--- config.mk ---
export PLATFORM = ihp-sg13g2
export DESIGN_NAME = data_mem_arbiter
export DESIGN_NICKNAME = d
export VERILOG_FILES = /design/src/rtl/data_mem_arbiter_pkg.sv /design/src/rtl/data_mem_arbiter_rr_arbiter.sv /design/src/rtl/data_mem_arbiter.sv
export SDC_FILE = /design/constraint.sdc
export NUM_CORES = 1
export LEC_CHECK = 0
export BUFFER_PORTS_ARGS = -buffer_cell sg13g2_buf_4
export CAP_MARGIN = 20
export CELL_PAD_IN_SITES_DETAIL_PLACEMENT = 1
export CELL_PAD_IN_SITES_GLOBAL_PLACEMENT = 2
export CORE_ASPECT_RATIO = 1.75
export CORE_UTILIZATION = 29
export CTS_CLUSTER_SIZE = 8
export DETAILED_ROUTE_END_ITERATION = 8
export PLACE_DENSITY = 0.91
export RECOVER_POWER = 100
export REMOVE_ABC_BUFFERS = 1
export SYNTH_ARGS = -nofsm -noshare
export SYNTH_HDL_FRONTEND = slang
export SYNTH_SLANG_ARGS = --single-unit
--- constraint.sdc ---
create_clock -name clk_i -period 1.2 [get_ports clk_i]
set_input_delay 0.06 -clock clk_i [delete_from_list [all_inputs] [get_ports clk_i]]
set_output_delay 0.06 -clock clk_i [all_outputs]
set_load 0.005 [all_outputs]
--- src/rtl/data_mem_arbiter_pkg.sv ---
// Shared types and width helpers for the data-memory port arbiter.
// Widths here describe the default build; instances derive their own from parameters.
package data_arb_pkg;

    typedef enum logic [1:0] {
        ST_IDLE = 2'd0,
        ST_REQ  = 2'd1,
        ST_RESP = 2'd2
    } state_e;

    // Never returns 0 so a degenerate parameter still yields a legal vector.
    function automatic int unsigned clog2_min1(input int unsigned n);
        return (n <= 1) ? 1 : $clog2(n);
    endfunction

    localparam int unsigned NUM_REQ_DEF = 2;
    localparam int unsigned TIMEOUT_DEF = 255;
    localparam int unsigned OWNER_W     = clog2_min1(NUM_REQ_DEF);
    localparam int unsigned CNT_W       = clog2_min1(TIMEOUT_DEF + 1);

endpackage

--- src/rtl/data_mem_arbiter_rr_arbiter.sv ---
// Combinational round-robin pick: first requester at or above the pointer, else wrap to the lowest.
// Zero latency, no state; one-hot grant plus its index.
module rr_arbiter #(
    parameter int unsigned NUM_REQ = 2,
    parameter int unsigned IDX_W   = 1
) (
    input  logic [NUM_REQ-1:0] req_i,
    input  logic [IDX_W-1:0]   ptr_i,
    output logic [NUM_REQ-1:0] gnt_o,
    output logic [IDX_W-1:0]   idx_o,
    output logic               vld_o
);

    always_comb begin
        gnt_o = '0;
        idx_o = '0;
        vld_o = 1'b0;
        for (int i = 0; i < NUM_REQ; i++) begin
            if (!vld_o && req_i[i] && (IDX_W'(i) >= ptr_i)) begin
                vld_o    = 1'b1;
                gnt_o[i] = 1'b1;
                idx_o    = IDX_W'(i);
            end
        end
        for (int i = 0; i < NUM_REQ; i++) begin
            if (!vld_o && req_i[i] && (IDX_W'(i) < ptr_i)) begin
                vld_o    = 1'b1;
                gnt_o[i] = 1'b1;
                idx_o    = IDX_W'(i);
            end
        end
    end

endmodule

--- src/rtl/data_mem_arbiter.sv ---
// Shares one data-memory port among NUM_REQ requesters, one outstanding transaction, with a watchdog.
// Memory-side fields are captured at arbitration and held until the memory grants; responses route back combinationally.
module data_mem_arbiter
    import data_arb_pkg::*;
#(
    parameter int unsigned NUM_REQ        = NUM_REQ_DEF,
    parameter int unsigned TIMEOUT_CYCLES = TIMEOUT_DEF
) (
    input  logic                  clk_i,
    input  logic                  rst_i,
    input  logic [NUM_REQ-1:0]    req_i,
    input  logic [NUM_REQ-1:0]    we_i,
    input  logic [NUM_REQ*4-1:0]  be_i,
    input  logic [NUM_REQ*32-1:0] addr_i,
    input  logic [NUM_REQ*32-1:0] wdata_i,
    output logic [NUM_REQ-1:0]    gnt_o,
    output logic [NUM_REQ-1:0]    rvalid_o,
    output logic [31:0]           rdata_o,
    output logic                  err_o,
    output logic                  data_req_o,
    input  logic                  data_gnt_i,
    output logic                  data_we_o,
    output logic [3:0]            data_be_o,
    output logic [31:0]           data_addr_o,
    output logic [31:0]           data_wdata_o,
    input  logic                  data_rvalid_i,
    input  logic [31:0]           data_rdata_i,
    input  logic                  data_err_i
);

    localparam int unsigned   IW       = clog2_min1(NUM_REQ);
    localparam int unsigned   CW       = clog2_min1(TIMEOUT_CYCLES + 1);
    localparam logic [IW-1:0] LAST_IDX = IW'(NUM_REQ - 1);
    localparam logic [CW-1:0] TO_LIMIT = CW'(TIMEOUT_CYCLES);
    localparam bit            TO_EN    = (TIMEOUT_CYCLES != 0);

    state_e         state_q, state_d;
    logic [IW-1:0]  ptr_q, ptr_d;
    logic [IW-1:0]  owner_q, owner_d;
    logic [CW-1:0]  cnt_q, cnt_d;
    logic           data_req_q, data_req_d;
    logic           we_q, we_d;
    logic [3:0]     be_q, be_d;
    logic [31:0]    addr_q, addr_d;
    logic [31:0]    wdata_q, wdata_d;

    logic [NUM_REQ-1:0] win_oh;
    logic [IW-1:0]      win_idx;
    logic               win_vld;
    logic               sel_we;
    logic [3:0]         sel_be;
    logic [31:0]        sel_addr;
    logic [31:0]        sel_wdata;
    logic               expire;

    rr_arbiter #(
        .NUM_REQ (NUM_REQ),
        .IDX_W   (IW)
    ) u_rr (
        .req_i (req_i),
        .ptr_i (ptr_q),
        .gnt_o (win_oh),
        .idx_o (win_idx),
        .vld_o (win_vld)
    );

    // AND-OR mux of the winner's fields using the one-hot grant.
    always_comb begin
        sel_we    = 1'b0;
        sel_be    = '0;
        sel_addr  = '0;
        sel_wdata = '0;
        for (int i = 0; i < NUM_REQ; i++) begin
            if (win_oh[i]) begin
                sel_we    = sel_we    | we_i[i];
                sel_be    = sel_be    | be_i[i*4 +: 4];
                sel_addr  = sel_addr  | addr_i[i*32 +: 32];
                sel_wdata = sel_wdata | wdata_i[i*32 +: 32];
            end
        end
    end

    assign expire = TO_EN && (cnt_q == TO_LIMIT);

    always_comb begin
        state_d    = state_q;
        ptr_d      = ptr_q;
        owner_d    = owner_q;
        cnt_d      = cnt_q;
        data_req_d = data_req_q;
        we_d       = we_q;
        be_d       = be_q;
        addr_d     = addr_q;
        wdata_d    = wdata_q;
        gnt_o      = '0;
        rvalid_o   = '0;
        rdata_o    = '0;
        err_o      = 1'b0;

        case (state_q)
            ST_IDLE: begin
                if (win_vld) begin
                    we_d       = sel_we;
                    be_d       = sel_be;
                    addr_d     = sel_addr;
                    wdata_d    = sel_wdata;
                    owner_d    = win_idx;
                    ptr_d      = (win_idx == LAST_IDX) ? '0 : win_idx + IW'(1);
                    cnt_d      = '0;
                    data_req_d = 1'b1;
                    state_d    = ST_REQ;
                end
            end
            ST_REQ: begin
                cnt_d = cnt_q + CW'(1);
                // A grant on the expiry cycle takes priority over the watchdog.
                if (data_gnt_i) begin
                    gnt_o[owner_q] = 1'b1;
                    data_req_d     = 1'b0;
                    state_d        = ST_RESP;
                end else if (expire) begin
                    gnt_o[owner_q]    = 1'b1;
                    rvalid_o[owner_q] = 1'b1;
                    err_o             = 1'b1;
                    data_req_d        = 1'b0;
                    state_d           = ST_IDLE;
                end
            end
            ST_RESP: begin
                cnt_d = cnt_q + CW'(1);
                if (data_rvalid_i) begin
                    rvalid_o[owner_q] = 1'b1;
                    rdata_o           = data_rdata_i;
                    err_o             = data_err_i;
                    state_d           = ST_IDLE;
                end else if (expire) begin
                    rvalid_o[owner_q] = 1'b1;
                    err_o             = 1'b1;
                    state_d           = ST_IDLE;
                end
            end
            default: begin
                data_req_d = 1'b0;
                state_d    = ST_IDLE;
            end
        endcase
    end

    always_ff @(posedge clk_i) begin
        if (rst_i) begin
            state_q    <= ST_IDLE;
            ptr_q      <= '0;
            owner_q    <= '0;
            cnt_q      <= '0;
            data_req_q <= 1'b0;
            we_q       <= 1'b0;
            be_q       <= '0;
            addr_q     <= '0;
            wdata_q    <= '0;
        end else begin
            state_q    <= state_d;
            ptr_q      <= ptr_d;
            owner_q    <= owner_d;
            cnt_q      <= cnt_d;
            data_req_q <= data_req_d;
            we_q       <= we_d;
            be_q       <= be_d;
            addr_q     <= addr_d;
            wdata_q    <= wdata_d;
        end
    end

    assign data_req_o   = data_req_q;
    assign data_we_o    = we_q;
    assign data_be_o    = be_q;
    assign data_addr_o  = addr_q;
    assign data_wdata_o = wdata_q;

endmodule

After elaboration in Yosys (flattened, before gate mapping)
Cells that the tools add are included.

Word-level logic and storage cells: 78. Register bits: 82.

Equality and inequality tests: 5. $add $sub $neg: 2. Mux-type cells: 40. Magnitude comparators: 4. Bitwise logic cells: 5. Reduce and logical (&&, ||, !) cells: 13.

Operator list (count): 2-to-1 mux 32 bit (6); OR 32 bit (2); 2-to-1 mux 2 bit (9); 2-to-1 mux 1 bit (16); one-hot mux 8 bit (2 select lines) (1); adder 8 x 1 -> 8 bit, second input constant (1); equality test 8 bit, second input constant (1); 2-to-1 mux 4 bit (2); 2-to-1 mux 8 bit (1); one-hot mux 2 bit (3 select lines) (1); logical AND 1 bit (5); OR 4 bit (1); one-hot mux 2 bit (2 select lines) (1); AND reduction 2 bit (2); inequality test 3 bit, second input constant (1); one-hot mux 1 bit (3 select lines) (1); AND reduction 3 bit (1); equality test 2 x 1 -> 1 bit, second input constant (1); equality test 2 bit, second input constant (1); zero test 1 bit (2); zero test 2 bit (1); < comparator 1 x 2 -> 1 bit, second input constant (1); inequality test 2 x 1 -> 1 bit, second input constant (1); one-hot mux 1 bit (2 select lines) (1); other kinds (9) (9).

Logic depth before layout (Yosys ltp)
Gate-level depths: netlist of the first run.

Depth after elaboration: 13. Gate-level depth with buffers: 8. Gate-level depth less buffers: 4.

By module
From an unflattened synthesis of the first run, not the netlist that was laid out.

Cells, all modules: 551. Area, all modules: 8617.5 um^2.

Modules (own cells, without submodules): data_mem_arbiter (area an instance 8568.5 um^2, cells an instance 545, seq. area each 4017.1 um^2, times used 1); rr_arbiter (area an instance 49.0 um^2, cells an instance 6, seq. area each 0.0 um^2, times used 1).

Worst setup path before layout of the first run
OpenSTA, ideal clock, no wires.

Kind: reg-to-reg. Start: reg state_q[0]. End: reg addr_q[0], in the netlist data_addr_o[0]. Arrival: 795 ps. Cell stages (with the launch flop): 9. Setup slack: 277 ps. Path through: dfrbpq_1 > buf_8 > or2_1 > buf_4 > nor2_2 > buf_4 > buf_2 > nor2_1 > nor3_2.

Longest elaborated chain between the ends: 2.

Ends and longest elaborated chain: from (decl) (line data_mem_arbiter.sv:37) `state_e state_q, state_d;`; from (signal assigned) (line data_mem_arbiter.sv:161) `state_q <= state_d;`; zero test 2 bit (line data_mem_arbiter.sv:100) `case (state_q)`; AND reduction 2 bit (no source line); to (signal assigned) (line data_mem_arbiter.sv:168) `addr_q <= addr_d;`; to (decl) (line data_mem_arbiter.sv:44) `logic [31:0] addr_q, addr_d;`.

Every way passes these cells. A chain may end at the register's enable or synchronous reset.

Worst setup path after layout of the first run
Start: reg state_q[0]. End: out rdata_o[7].

Longest elaborated chain between the ends: 2.

Ends and longest elaborated chain: equality test 2 bit (line data_mem_arbiter.sv:100); 2-to-1 mux 32 bit (line data_mem_arbiter.sv:100); to (decl) (line data_mem_arbiter.sv:18) `output logic [31:0] rdata_o,`.

Every way passes these cells.

==> PnR_summary.wiki, run 1 <==
{| class="wikitable"
! Metric !! Value
|-
| Status || complete, but fails checks
|-
| Violated checks || max-fanout violations
|-
| Maximum clock frequency || 859.6 MHz
|-
| Synthesis-to-finish area growth || 68.78%
|-
| DPL Wire Length || 25.64 mm
|-
| Drt first pass iters || 5
|-
| Setup CP Type || reg2out
|-
| Metal4 Usage GRT || 0.1018%
|-
| Global-route wire length before repair || 44.36 mm
|-
| Most instantiated cells after synthesis || sg13g2_nor2_1, sg13g2_dfrbpq_1, sg13g2_a221oi_1, sg13g2_nor3_2, sg13g2_and2_1
|-
| Lkg Pwr || 934.6 nW
|-
| Initial DRC count || 336
|-
| Total global routing overflow || 0
|-
| Pins over their fanout limit || 1
|-
| Placed instance area || 0.01313 mm^2
|-
| Die H || 262.5 um
|-
| Most prevalent standard cell on the critical path || sg13g2_buf_4
|-
| Inserted Clock Buffers || 17
|-
| Post-route cell area || 0.01447 mm^2
|-
| Final-report setup violation count || 0
|-
| Std-Cell Core Area || 0.02890 mm^2
|-
| Cell variety after synth || 32
|-
| Psw || 1.755 mW
|-
| Ratio of cells with drive above 1 in the final layout || 35.22%
|-
| Least-Margin Pin Slew || 0.2678 ns
|-
| R2r worst-path depth || 6
|-
| Antenna Violating Nets Remaining || 0
|-
| Initial antenna violation count || 0
|-
| Reg-to-reg startpoint || ptr_q
|-
| Gr usage total || 9.365%
|-
| Die extent in x || 165.0 um
|-
| Max-slew violation count || 0
|-
| Worst hold-check path type || in2reg
|-
| Worst-path cell with the longest stage delay || sg13g2_dfrbpq_1
|-
| CP Buf/Inv Count || 3
|-
| Part of the Yosys area used for sequential elements || 46.86%
|-
| DR vias || 5225
|-
| CP Data Required Time || 1.14 ns
|-
| # DRC || 0
|-
| #FFs+latches synth || 82
|-
| Latest clock arrival within the worst-skew pair || 0.30 ns
|-
| Final clock skew || 0.006013 ns
|-
| R2r setup slk || 0.04 ns
|-
| Launching element of the worst setup path || state_q[0]
|-
| Maximum number of pins on one net before global-route repair || 17
|-
| Kind of launch point of the worst setup path || flop
|-
| Logic gate share of total power || 17.5%
|-
| Gr busiest metal || Metal2
|-
| Sum of routed wire segments on Metal2 || 17.57 mm
|-
| H-tree levels || 4
|-
| Time the worst path needs with I/O delays and setup || 1.163 ns
|-
| Worst slew slack as a fraction of its limit || 89.32%
|-
| Main synth FF type || sg13g2_dfrbpq_1
|-
| Gate count of the mapped netlist || 464
|-
| Number of stages on the worst setup path || 6
|-
| Tap cell count || 0
|-
| Metal4 routed wirelength || 925 um
|-
| Total number of yosys warnings || 1
|-
| Total detailed-routing wirelength || 30.93 mm
|-
| Area share of the largest cell type after synthesis || 46.86%
|-
| Via count of the first global-routing pass || 5451
|-
| CP max FO || 6
|-
| Ratio of routed vias to standard cells || 5.576
|-
| Overall die area || 0.04330 mm^2
|-
| Nets || 1102
|-
| Switching portion of total power || 20.38%
|-
| Average size of a mapped cell || 18.48 um^2
|-
| Post-layout total power || 8.612 mW
|-
| Crit path to || rdata_o[7]
|-
| Final Hold Slack || 0.02055 ns
|-
| Clock tree root driver cell || sg13g2_buf_8
|-
| Final worst path period share || 96.95%
|-
| Metal3 track demand over resource || 12.94%
|-
| IR drop worst, VDD || 14180 uV
|-
| Worst reg2reg endpoint || data_wdata_o[14]
|-
| Number of top-level design ports || 284
|-
| Post-placement worst setup slack || 0.02112 ns
|-
| Number of port buffers || 283
|-
| Kind of end point of the critical path || primary output
|-
| Average detailed-routed wire length per instance || 33.01 um
|-
| Total inserted antenna cells || 0
|-
| Cell types with the largest area share after synthesis || sg13g2_dfrbpq_1, sg13g2_a221oi_1, sg13g2_nor3_2
|-
| Arrival time at the worst endpoint || 1.10 ns
|-
| Weighted congestion reported at the end of routability-driven placement || 0.5841
|-
| Metal3 wire len || 12.43 mm
|-
| Power density of the placed cells || 595.1 mW/mm^2
|-
| Global routing usage on Metal2 || 25.55%
|-
| Post-Synthesis Cell Area || 0.008573 mm^2
|-
| P_int || 6.856 mW
|-
| Slowest Stage Delay on Critical Path || 0.19 ns
|-
| CTS tree || built
|-
| Clock Tree Buf Depth || 2
|-
| Max Cap Violations || 0
|-
| Number of hold-slack violations in the final timing report || 0
|-
| Unrepaired setup endpoints after global routing || yes
|-
| Num Clock Sinks || 82
|-
| Part of the total power dissipated in sequential elements || 47.7%
|-
| Worst Setup Slack, final || 0.03662 ns
|-
| Most frequent cell after synthesis || sg13g2_nor2_1
|-
| Worst path cell trace || nand2b_2 -> nor2_2 -> buf_4 -> buf_4 -> and2_1 -> buf_4
|-
| Cell taking the most area after synthesis || sg13g2_dfrbpq_1
|-
| Effective utilization at floorplan || 29.66%
|-
| Count of standard-cell rows || 59
|-
| Portion of total power attributed to the clock network || 34.7%
|-
| Clock-pin transition on the worst setup and hold timing paths || 0.03 ns
|-
| Dominant delay contributor by cell family on the critical path || buffers and inverters
|}
==> cells by family after synthesis <==
kind of cell / synth area share [%]
xor+xnor: 0.5079
other cells: 0.08466
simple gates: 28.00
buf+inv: 10.29
flops: 46.86
compound gates: 14.05
mux: 0.2116
==> through the flow <==
| step | cells | TNS (ns) | util (%) |
|---|---|---|---|
| global route | 937 | -1.435 | 50.06 |
| floorplan | 490 | -21.79 | - |
| detailed placement | 855 | 0 | 45.41 |
| CTS | 919 | 0 | 50.06 |
| global placement | 855 | 0 | 45.41 |
| finish | 937 | 0 | 50.06 |
==> metal layers <==
metal / vias up / share of wire (%)
Metal1: 2630 / -
Metal2: 2462 / 57
Metal3: 133 / 40
Metal4: 0 / 3.0
Metal5: - / 0
==> final cells by class <==
cell class	count	area, um^2
fill	1954	14430
timing repair buffer	416	5378
sequential	82	4028
multi-input combinational	318	3600
clock buffer	17	749.3
tie	82	595.1
clock inverter	14	76.20
inverter	8	43.55
==> layout by cell type, fill, tap and decap left out, types with 3 or more instances in the layout <==
cell                  synthesis  final
sg13g2_a21oi_1               12     11
sg13g2_a221oi_1              71     71
sg13g2_and2_1                36     30
sg13g2_and2_2                 0      6
sg13g2_and4_1                21     19
sg13g2_buf_1                 20     89
sg13g2_buf_16                 8     16
sg13g2_buf_2                 18     25
sg13g2_buf_4                  5    216
sg13g2_buf_8                  4     10
sg13g2_dfrbpq_1              82     76
sg13g2_dfrbpq_2               0      6
sg13g2_dlygate4sd2_1          0     55
sg13g2_dlygate4sd3_1          0     22
sg13g2_inv_1                  8     22
sg13g2_nand2_1                8      8
sg13g2_nand2b_2               1      3
sg13g2_nor2_1                83     80
sg13g2_nor2_2                 3      6
sg13g2_nor3_1                 2     17
sg13g2_nor3_2                52     37
sg13g2_nor4_1                 5      5
sg13g2_o21ai_1                6      6
sg13g2_tiehi                  1     82
==> power groups by stage <==
stage / clock [mW] / sequential, mW / combinational (mW)
after global placement: 0 / 4.15 / 1.43
final: 2.99 / 4.11 / 1.51
after floorplan: 0 / 4.14 / 0.495
after CTS: 3.06 / 4.13 / 1.55
after detailed placement: 0 / 4.16 / 1.48
after global routing: 3.17 / 4.13 / 1.65
==> flip-flops by register name, indices dropped and copies added, names as in the netlist <==
signal        count
cnt_q             8
data_addr_o      32
data_be_o         4
data_req_o        1
data_we_o         1
ptr_q             1
state_q           2
owner_q           1
data_wdata_o     32
==> tightest hold or removal path: stages <==
cell             delay, ns
sg13g2_buf_4          0.06
sg13g2_a221oi_1       0.11
sg13g2_nor3_1         0.06
==> how the worst min path moves through the flow <==
| stage | start | end | slack, ns | depth (start not counted) |
|---|---|---|---|---|
| after detailed placement | rst_i | data_addr_o[10] | 0.26 | 2 |
| after global placement | rst_i | data_addr_o[30] | 0.26 | 2 |
| after global routing | addr_i[62] | data_addr_o[30] | -0.007 | 3 |
| final | addr_i[62] | data_addr_o[30] | 0.02 | 3 |
| after CTS | addr_i[52] | data_addr_o[20] | 0.003 | 3 |
| after floorplan | rst_i | cnt_q[0] | 0.12 | 1 |
==> timing repair <==
item | 4_1_cts | 5_1_grt
resized for setup | 20 | 27
hold buffers | 19 | 3
setup endpoints to repair | 37 | 80
setup buffers | 14 | 15
pin swaps | 9 | 18
hold endpoints to repair | 21 | 3
Power figures use the tool's default switching activity.
==> inputs of run 2 (changes only) <==
--- a/config.mk
+++ b/config.mk
@@ -10,10 +10,10 @@
 export CELL_PAD_IN_SITES_DETAIL_PLACEMENT = 1
 export CELL_PAD_IN_SITES_GLOBAL_PLACEMENT = 2
 export CORE_ASPECT_RATIO = 1.75
-export CORE_UTILIZATION = 29
+export CORE_UTILIZATION = 26
 export CTS_CLUSTER_SIZE = 8
 export DETAILED_ROUTE_END_ITERATION = 8
-export PLACE_DENSITY = 0.91
+export PLACE_DENSITY_LB_ADDON = 0.12
 export RECOVER_POWER = 100
 export REMOVE_ABC_BUFFERS = 1
 export SYNTH_ARGS = -nofsm -noshare
==> constraint.sdc (replaced) <==
create_clock -name clk_i -period 1 [get_ports clk_i]
set_input_delay 0.05 -clock clk_i [delete_from_list [all_inputs] [get_ports clk_i]]
set_output_delay 0.05 -clock clk_i [all_outputs]
set_load 0.005 [all_outputs]
==> run 2 against run 1 <==
Worst hold slack got worse by 0.0035 ns. Global-route usage fell by 0.84 points. Critical path type unchanged. First-iteration DRC count is 32% lower. Largest power group unchanged. Non-clock buffer count grew 53. Register-to-register slack got worse by 0.18 ns. The run ends with max-fanout violations, negative setup slack unresolved. Via count increased by 0.15%. Highest routed layer unchanged. Sequential cell count is the same.
==> PnR_summary.wiki, run 2 (same netlist as run 1, synthesis figures left out) <==
{| class="wikitable"
! Metric !! Value
|-
| Sum of routed wire segments on Metal2 || 18.19 mm
|-
| Max Cap Violations || 0
|-
| Kind of launch point of the worst setup path || flop
|-
| Worst reg2reg endpoint || data_addr_o[15]
|-
| H-tree levels || 4
|-
| Maximum clock frequency || 829.5 MHz
|-
| Average detailed-routed wire length per instance || 30.95 um
|-
| CTS tree || built
|-
| Gr usage total || 8.526%
|-
| CP Data Required Time || 0.95 ns
|-
| Total inserted antenna cells || 0
|-
| Via count of the first global-routing pass || 5695
|-
| Synthesis-to-finish area growth || 84.68%
|-
| Least-Margin Pin Slew || 0.2460 ns
|-
| Maximum number of pins on one net before global-route repair || 17
|-
| DR vias || 5233
|-
| Critical hold path startpoint || addr_i[11]
|-
| Ratio of routed vias to standard cells || 5.286
|-
| Setup CP Type || reg2out
|-
| Violated checks || max-fanout violations, negative setup slack
|-
| R2r setup slk || -0.14 ns
|-
| Antenna Violating Nets Remaining || 0
|-
| Number of port buffers || 283
|-
| R2r worst-path depth || 8
|-
| Metal4 routed wirelength || 174 um
|-
| Time the worst path needs with I/O delays and setup || 1.206 ns
|-
| Num Clock Sinks || 82
|-
| Number of hold-slack violations in the final timing report || 0
|-
| Weighted congestion reported at the end of routability-driven placement || 0.5540
|-
| Final clock skew || 0.002357 ns
|-
| Clock-pin transition on the worst setup and hold timing paths || 0.03 ns
|-
| Number of stages on the worst hold path || 4
|-
| CP max FO || 8
|-
| Most common cell after layout, fill and taps aside || sg13g2_buf_4
|-
| Worst Hold Path EP || data_addr_o[11]
|-
| Nets || 1155
|-
| Number of top-level design ports || 284
|-
| Total detailed-routing wirelength || 30.65 mm
|-
| Die H || 275.2 um
|-
| Final worst path period share || 120.6%
|-
| Max-slew violation count || 0
|-
| Die extent in x || 172.3 um
|-
| Unrepaired setup endpoints after global routing || yes
|-
| Initial DRC count || 228
|-
| Ratio of cells with drive above 1 in the final layout || 36.97%
|-
| Total global routing overflow || 0
|-
| IR drop worst, VDD || 24480 uV
|-
| Most prevalent standard cell on the critical path || sg13g2_buf_8
|-
| Total Neg Setup Slack || -11.27 ns
|-
| Commonest cells after routing, fill and taps aside || sg13g2_buf_4, sg13g2_buf_1, sg13g2_tiehi, sg13g2_dfrbpq_1, sg13g2_nor2_1
|-
| Latest clock arrival within the worst-skew pair || 0.30 ns
|-
| Post-layout util || 48.60%
|-
| Pins over their fanout limit || 1
|-
| Std-Cell Core Area || 0.03258 mm^2
|-
| Kind of end point of the critical path || primary output
|-
| # DRC || 0
|-
| Worst path cell trace || buf_8 -> nand2b_2 -> nor2_2 -> buf_8 -> buf_16 -> buf_16 -> and2_1 -> buf_8
|-
| Clock tree root driver cell || sg13g2_buf_8
|-
| Overall die area || 0.04741 mm^2
|-
| Worst-path cell with the longest stage delay || sg13g2_dfrbpq_2
|-
| Clock Tree Buf Depth || 2
|-
| Power density of the placed cells || 667.7 mW/mm^2
|-
| Worst slew slack as a fraction of its limit || 90.19%
|-
| Status || complete, but fails checks
|-
| Global-route wire length before repair || 44.37 mm
|-
| Reg-to-reg startpoint || state_q[0]
|-
| Worst Setup Slack, final || -0.2056 ns
|-
| Worst hold-check path type || in2reg
|-
| Arrival time at the worst endpoint || 1.16 ns
|-
| Layout fillers || 2165
|-
| Inserted Clock Buffers || 17
|-
| Slowest Stage Delay on Critical Path || 0.19 ns
|-
| Count of standard-cell rows || 63
|-
| Initial antenna violation count || 0
|-
| Final-report setup violation count || 112
|-
| Tap cell count || 0
|-
| Metal3 wire len || 12.28 mm
|-
| Drt first pass iters || 4
|-
| Lkg Pwr || 1113 nW
|-
| DPL Wire Length || 25.19 mm
|-
| Effective utilization at floorplan || 26.32%
|}
==> run 2: changes by cell type in the layout (fill, tap and decap cells not counted), sizes merged <==
cell         before  now
dlygate4sd3      22   58
dlygate4sd2      55   53
buf             356  375
==> run 2: how the worst max path moves through the flow <==
stage	start	to	depth (start not counted)
after floorplan	state_q[1]	data_addr_o[11]	4
after global placement	ptr_q	data_addr_o[7]	7
after detailed placement	ptr_q	data_wdata_o[30]	7
after CTS	state_q[0]	rdata_o[17]	8
after global routing	state_q[0]	rdata_o[15]	8
final	state_q[0]	rdata_o[15]	8
==> run 2: metrics by stage <==
step	instances	setup WS [ns]	cell area (um^2)	power, mW	hold WS [ns]
global route	990	-0.2966	15830	11.01	0.0005077
global placement	882	-0.1043	13580	6.853	0.2714
finish	990	-0.2056	15830	10.57	0.01701
CTS	984	-0.2094	15780	10.75	0.0003026
floorplan	490	-0.5033	8323	5.558	0.1058
detailed placement	882	-0.1165	13580	6.885	0.2771
==> run 2: layout make-up <==
class | instances | area [um^2] | area share, %
Timing Repair Buffer | 469 | 6612 | 41.76
Clock inverter | 14 | 76.20 | 0.4813
Multi-Input combinational cell | 318 | 3734 | 23.58
Sequential cell | 82 | 4023 | 25.41
Inverter | 8 | 43.55 | 0.2750
Tie cell | 82 | 595.1 | 3.759
Clock buffer | 17 | 749.3 | 4.733
==> run 2: where the power goes <==
| group | switching, mW | internal (mW) | total [mW] |
|---|---|---|---|
| sequential | 0.0921 | 4.83 | 4.92 |
| combinational | 0.891 | 1.19 | 2.08 |
| clock | 1.13 | 2.43 | 3.57 |
==> run 2: what timing repair did <==
action                     CTS  global route
setup buffers               14             7
gates resized for setup     56            23
pin swaps                   39            34
cloned                       0             0
hold endpoints to repair    41             0
hold buffers                58             0
setup endpoints to repair   99           116
==> run 2: worst max-delay path, delay by kind of cell, from the launching register on <==
family                 cells  cell delay [ns]
flip-flops                 1             0.19
buffers and inverters      5             0.38
AND/OR/NAND/NOR            3             0.28
==> run 2: layer usage <==
layer   vias to the layer above  share of wire [%]  GRT usage [%]
Metal2                     2439                 59          23.01
Metal3                       49                 40          11.95
Metal5                        -                  0              0
Metal4                        0               0.57         0.1010
Metal1                     2745                  -              -
==> inputs of run 3 (changes only) <==
--- a/config.mk
+++ b/config.mk
@@ -5,14 +5,14 @@
 export SDC_FILE = /design/constraint.sdc
 export NUM_CORES = 1
 export LEC_CHECK = 0
-export BUFFER_PORTS_ARGS = -buffer_cell sg13g2_buf_4
 export CAP_MARGIN = 20
 export CELL_PAD_IN_SITES_DETAIL_PLACEMENT = 1
 export CELL_PAD_IN_SITES_GLOBAL_PLACEMENT = 2
 export CORE_ASPECT_RATIO = 1.75
-export CORE_UTILIZATION = 26
+export CORE_UTILIZATION = 35
 export CTS_CLUSTER_SIZE = 8
 export DETAILED_ROUTE_END_ITERATION = 8
+export DONT_BUFFER_PORTS = 1
 export PLACE_DENSITY_LB_ADDON = 0.12
 export RECOVER_POWER = 100
 export REMOVE_ABC_BUFFERS = 1
==> constraint.sdc (replaced) <==
create_clock -name clk_i -period 1 [get_ports clk_i]
set_input_delay 0.1 -clock clk_i [delete_from_list [all_inputs] [get_ports clk_i]]
set_output_delay 0.1 -clock clk_i [all_outputs]
set_load 0.005 [all_outputs]
==> run 3 against run 2 <==
The run ends with negative hold slack, max-fanout violations, negative setup slack unresolved. Register-to-register slack better by 0.04 ns. Fmax is 6.3% higher. Worst setup slack better by 0.072 ns. Clock skew is 0.0037 ns higher. Cell count is 34% lower. Non-clock buffer count is 332 lower. Largest cell class is now flip-flops and latches.
==> PnR_summary.wiki, run 3 (same netlist as run 1, synthesis figures left out) <==
{| class="wikitable"
! Metric !! Value
|-
| P_int || 7.985 mW
|-
| Kind of end point of the critical path || primary output
|-
| Worst slew slack as a fraction of its limit || 90.74%
|-
| Arrival time at the worst endpoint || 1.03 ns
|-
| IR drop worst, VDD || 12450 uV
|-
| Average detailed-routed wire length per instance || 38.05 um
|-
| Tap cell count || 0
|-
| Initial DRC count || 201
|-
| Maximum number of pins on one net before global-route repair || 83
|-
| Number of hold-slack violations in the final timing report || 82
|-
| Number of stages on the worst hold path || 1
|-
| Psw || 1.965 mW
|-
| Worst Setup Slack, final || -0.1339 ns
|-
| Inserted Clock Buffers || 17
|-
| H-tree levels || 4
|-
| CP max FO || 8
|-
| Status || complete, but fails checks
|-
| Worst Hold Path EP || data_addr_o[16]
|-
| Effective utilization at floorplan || 35.71%
|-
| Violated checks || negative hold slack, max-fanout violations, negative setup slack
|-
| Synthesis-to-finish area growth || 33.16%
|-
| Final worst path period share || 113.4%
|-
| Setup CP Type || reg2out
|-
| Switching portion of total power || 19.75%
|-
| R2r worst-path depth || 7
|-
| Maximum clock frequency || 881.9 MHz
|-
| Worst reg2reg endpoint || data_wdata_o[21]
|-
| Portion of total power attributed to the clock network || 35.9%
|-
| Final-report setup violation count || 104
|-
| Count of standard-cell rows || 54
|-
| Die extent in x || 153.3 um
|-
| DR vias || 4093
|-
| Clock-pin transition on the worst setup and hold timing paths || 0.03 ns
|-
| R2r setup slk || -0.10 ns
|-
| Die H || 242.0 um
|-
| Global-route wire length before repair || 36.07 mm
|-
| Clock Tree Buf Depth || 2
|-
| Number of top-level design ports || 284
|-
| Part of the total power dissipated in sequential elements || 50.4%
|-
| Commonest cells after routing, fill and taps aside || sg13g2_tiehi, sg13g2_nor2_1, sg13g2_dfrbpq_1, sg13g2_a221oi_1, sg13g2_nor3_2
|-
| CTS tree || built
|-
| Nets || 823
|-
| Post-placement worst setup slack || -0.06594 ns
|-
| CP Data Required Time || 0.90 ns
|-
| Unrepaired setup endpoints after global routing || yes
|-
| Power density of the placed cells || 871.7 mW/mm^2
|-
| Lkg Pwr || 824.1 nW
|-
| Clock tree root driver cell || sg13g2_buf_8
|-
| Worst hold-check path type || in2reg
|-
| Antenna Violating Nets Remaining || 0
|-
| Kind of launch point of the worst setup path || flop
|-
| Gr usage total || 8.928%
|-
| Std-Cell Core Area || 0.02400 mm^2
|-
| Ratio of routed vias to standard cells || 6.220
|-
| Weighted congestion reported at the end of routability-driven placement || 0.6346
|-
| Overall die area || 0.03711 mm^2
|-
| Total global routing overflow || 0
|-
| Pins over their fanout limit || 1
|-
| Reg-to-reg startpoint || state_q[0]
|-
| Number of port buffers || 0
|-
| # DRC || 0
|-
| Latest clock arrival within the worst-skew pair || 0.30 ns
|-
| Final clock skew || 0.006067 ns
|-
| Ratio of cells with drive above 1 in the final layout || 22.95%
|-
| Via count of the first global-routing pass || 4347
|-
| Drt first pass iters || 4
|-
| Num Clock Sinks || 82
|-
| Max-slew violation count || 0
|-
| Logic gate share of total power || 13.7%
|-
| Final Hold Slack || -0.1358 ns
|-
| Total Neg Setup Slack || -6.397 ns
|-
| Max Cap Violations || 0
|-
| Total inserted antenna cells || 0
|-
| Initial antenna violation count || 0
|-
| Critical hold path startpoint || rst_i
|-
| DPL Wire Length || 19.40 mm
|-
| Time the worst path needs with I/O delays and setup || 1.134 ns
|-
| Most common cell after layout, fill and taps aside || sg13g2_tiehi
|-
| Least-Margin Pin Slew || 0.2323 ns
|-
| Total detailed-routing wirelength || 25.04 mm
|}
run 3: worst max-delay path, stage by stage (launching register included):
cell and delay, ns:
sg13g2_dfrbpq_2 0.20, sg13g2_nand2b_2 0.11, sg13g2_nor2_2 0.08, sg13g2_buf_8 0.10, sg13g2_buf_16 0.07, sg13g2_buf_16 0.06
sg13g2_and2_2 0.10
run 3: worst max-delay path by stage:
stage / cells past startpoint / to / start
floorplan: 4 / data_addr_o[11] / state_q[1]
global placement: 6 / data_addr_o[26] / state_q[1]
detailed placement: 6 / data_wdata_o[23] / state_q[0]
CTS: 4 / gnt_o[0] / cnt_q[0]
global route: 6 / rdata_o[12] / state_q[0]
finish: 6 / rdata_o[12] / state_q[0]
run 3: cell type report:
type                       instances  area [um^2]
clock buffer                      17        749.3
clock inverter                    14        76.20
fill                            1584        12590
inverter                           8        43.55
multi-input combinational        318         3729
sequential                        82         4026
tie                               82        595.1
timing repair buffer             137         2197
run 3: per-stage QoR:
| step | area [um^2] | util, % | total power, mW | std cells |
|---|---|---|---|---|
| after floorplan | 8323 | - | 5.558 | 490 |
| after global placement | 9230 | 38.45 | 6.024 | 568 |
| after detailed placement | 9230 | 38.45 | 6.059 | 568 |
| after CTS | 11250 | 46.86 | 10.00 | 648 |
| after global routing | 11420 | 47.56 | 10.32 | 658 |
| final | 11420 | 47.56 | 9.951 | 658 |
run 3: power groups by stage:
stage | clock network [mW] | logic [mW] | registers [mW]
detailed placement | 0 | 0.999 | 5.06
floorplan | 0 | 0.594 | 4.96
finish | 3.58 | 1.36 | 5.01
CTS | 3.67 | 1.31 | 5.03
global route | 3.80 | 1.48 | 5.05
global placement | 0 | 0.966 | 5.06
run 3: repair_timing:
item / 4_1_cts / 5_1_grt
hold buffers: 39 / 4
resized for setup: 59 / 16
setup endpoints to repair: 103 / 115
pin swaps: 128 / 46
setup buffers: 10 / 7
gates cloned: 0 / 0
hold endpoints to repair: 81 / 54
run 3: routing by layer:
layer	global-route usage (%)	routed length, um
Metal3	15.42	12460
Metal4	0	194
Metal2	20.87	12390
Metal5	0	0
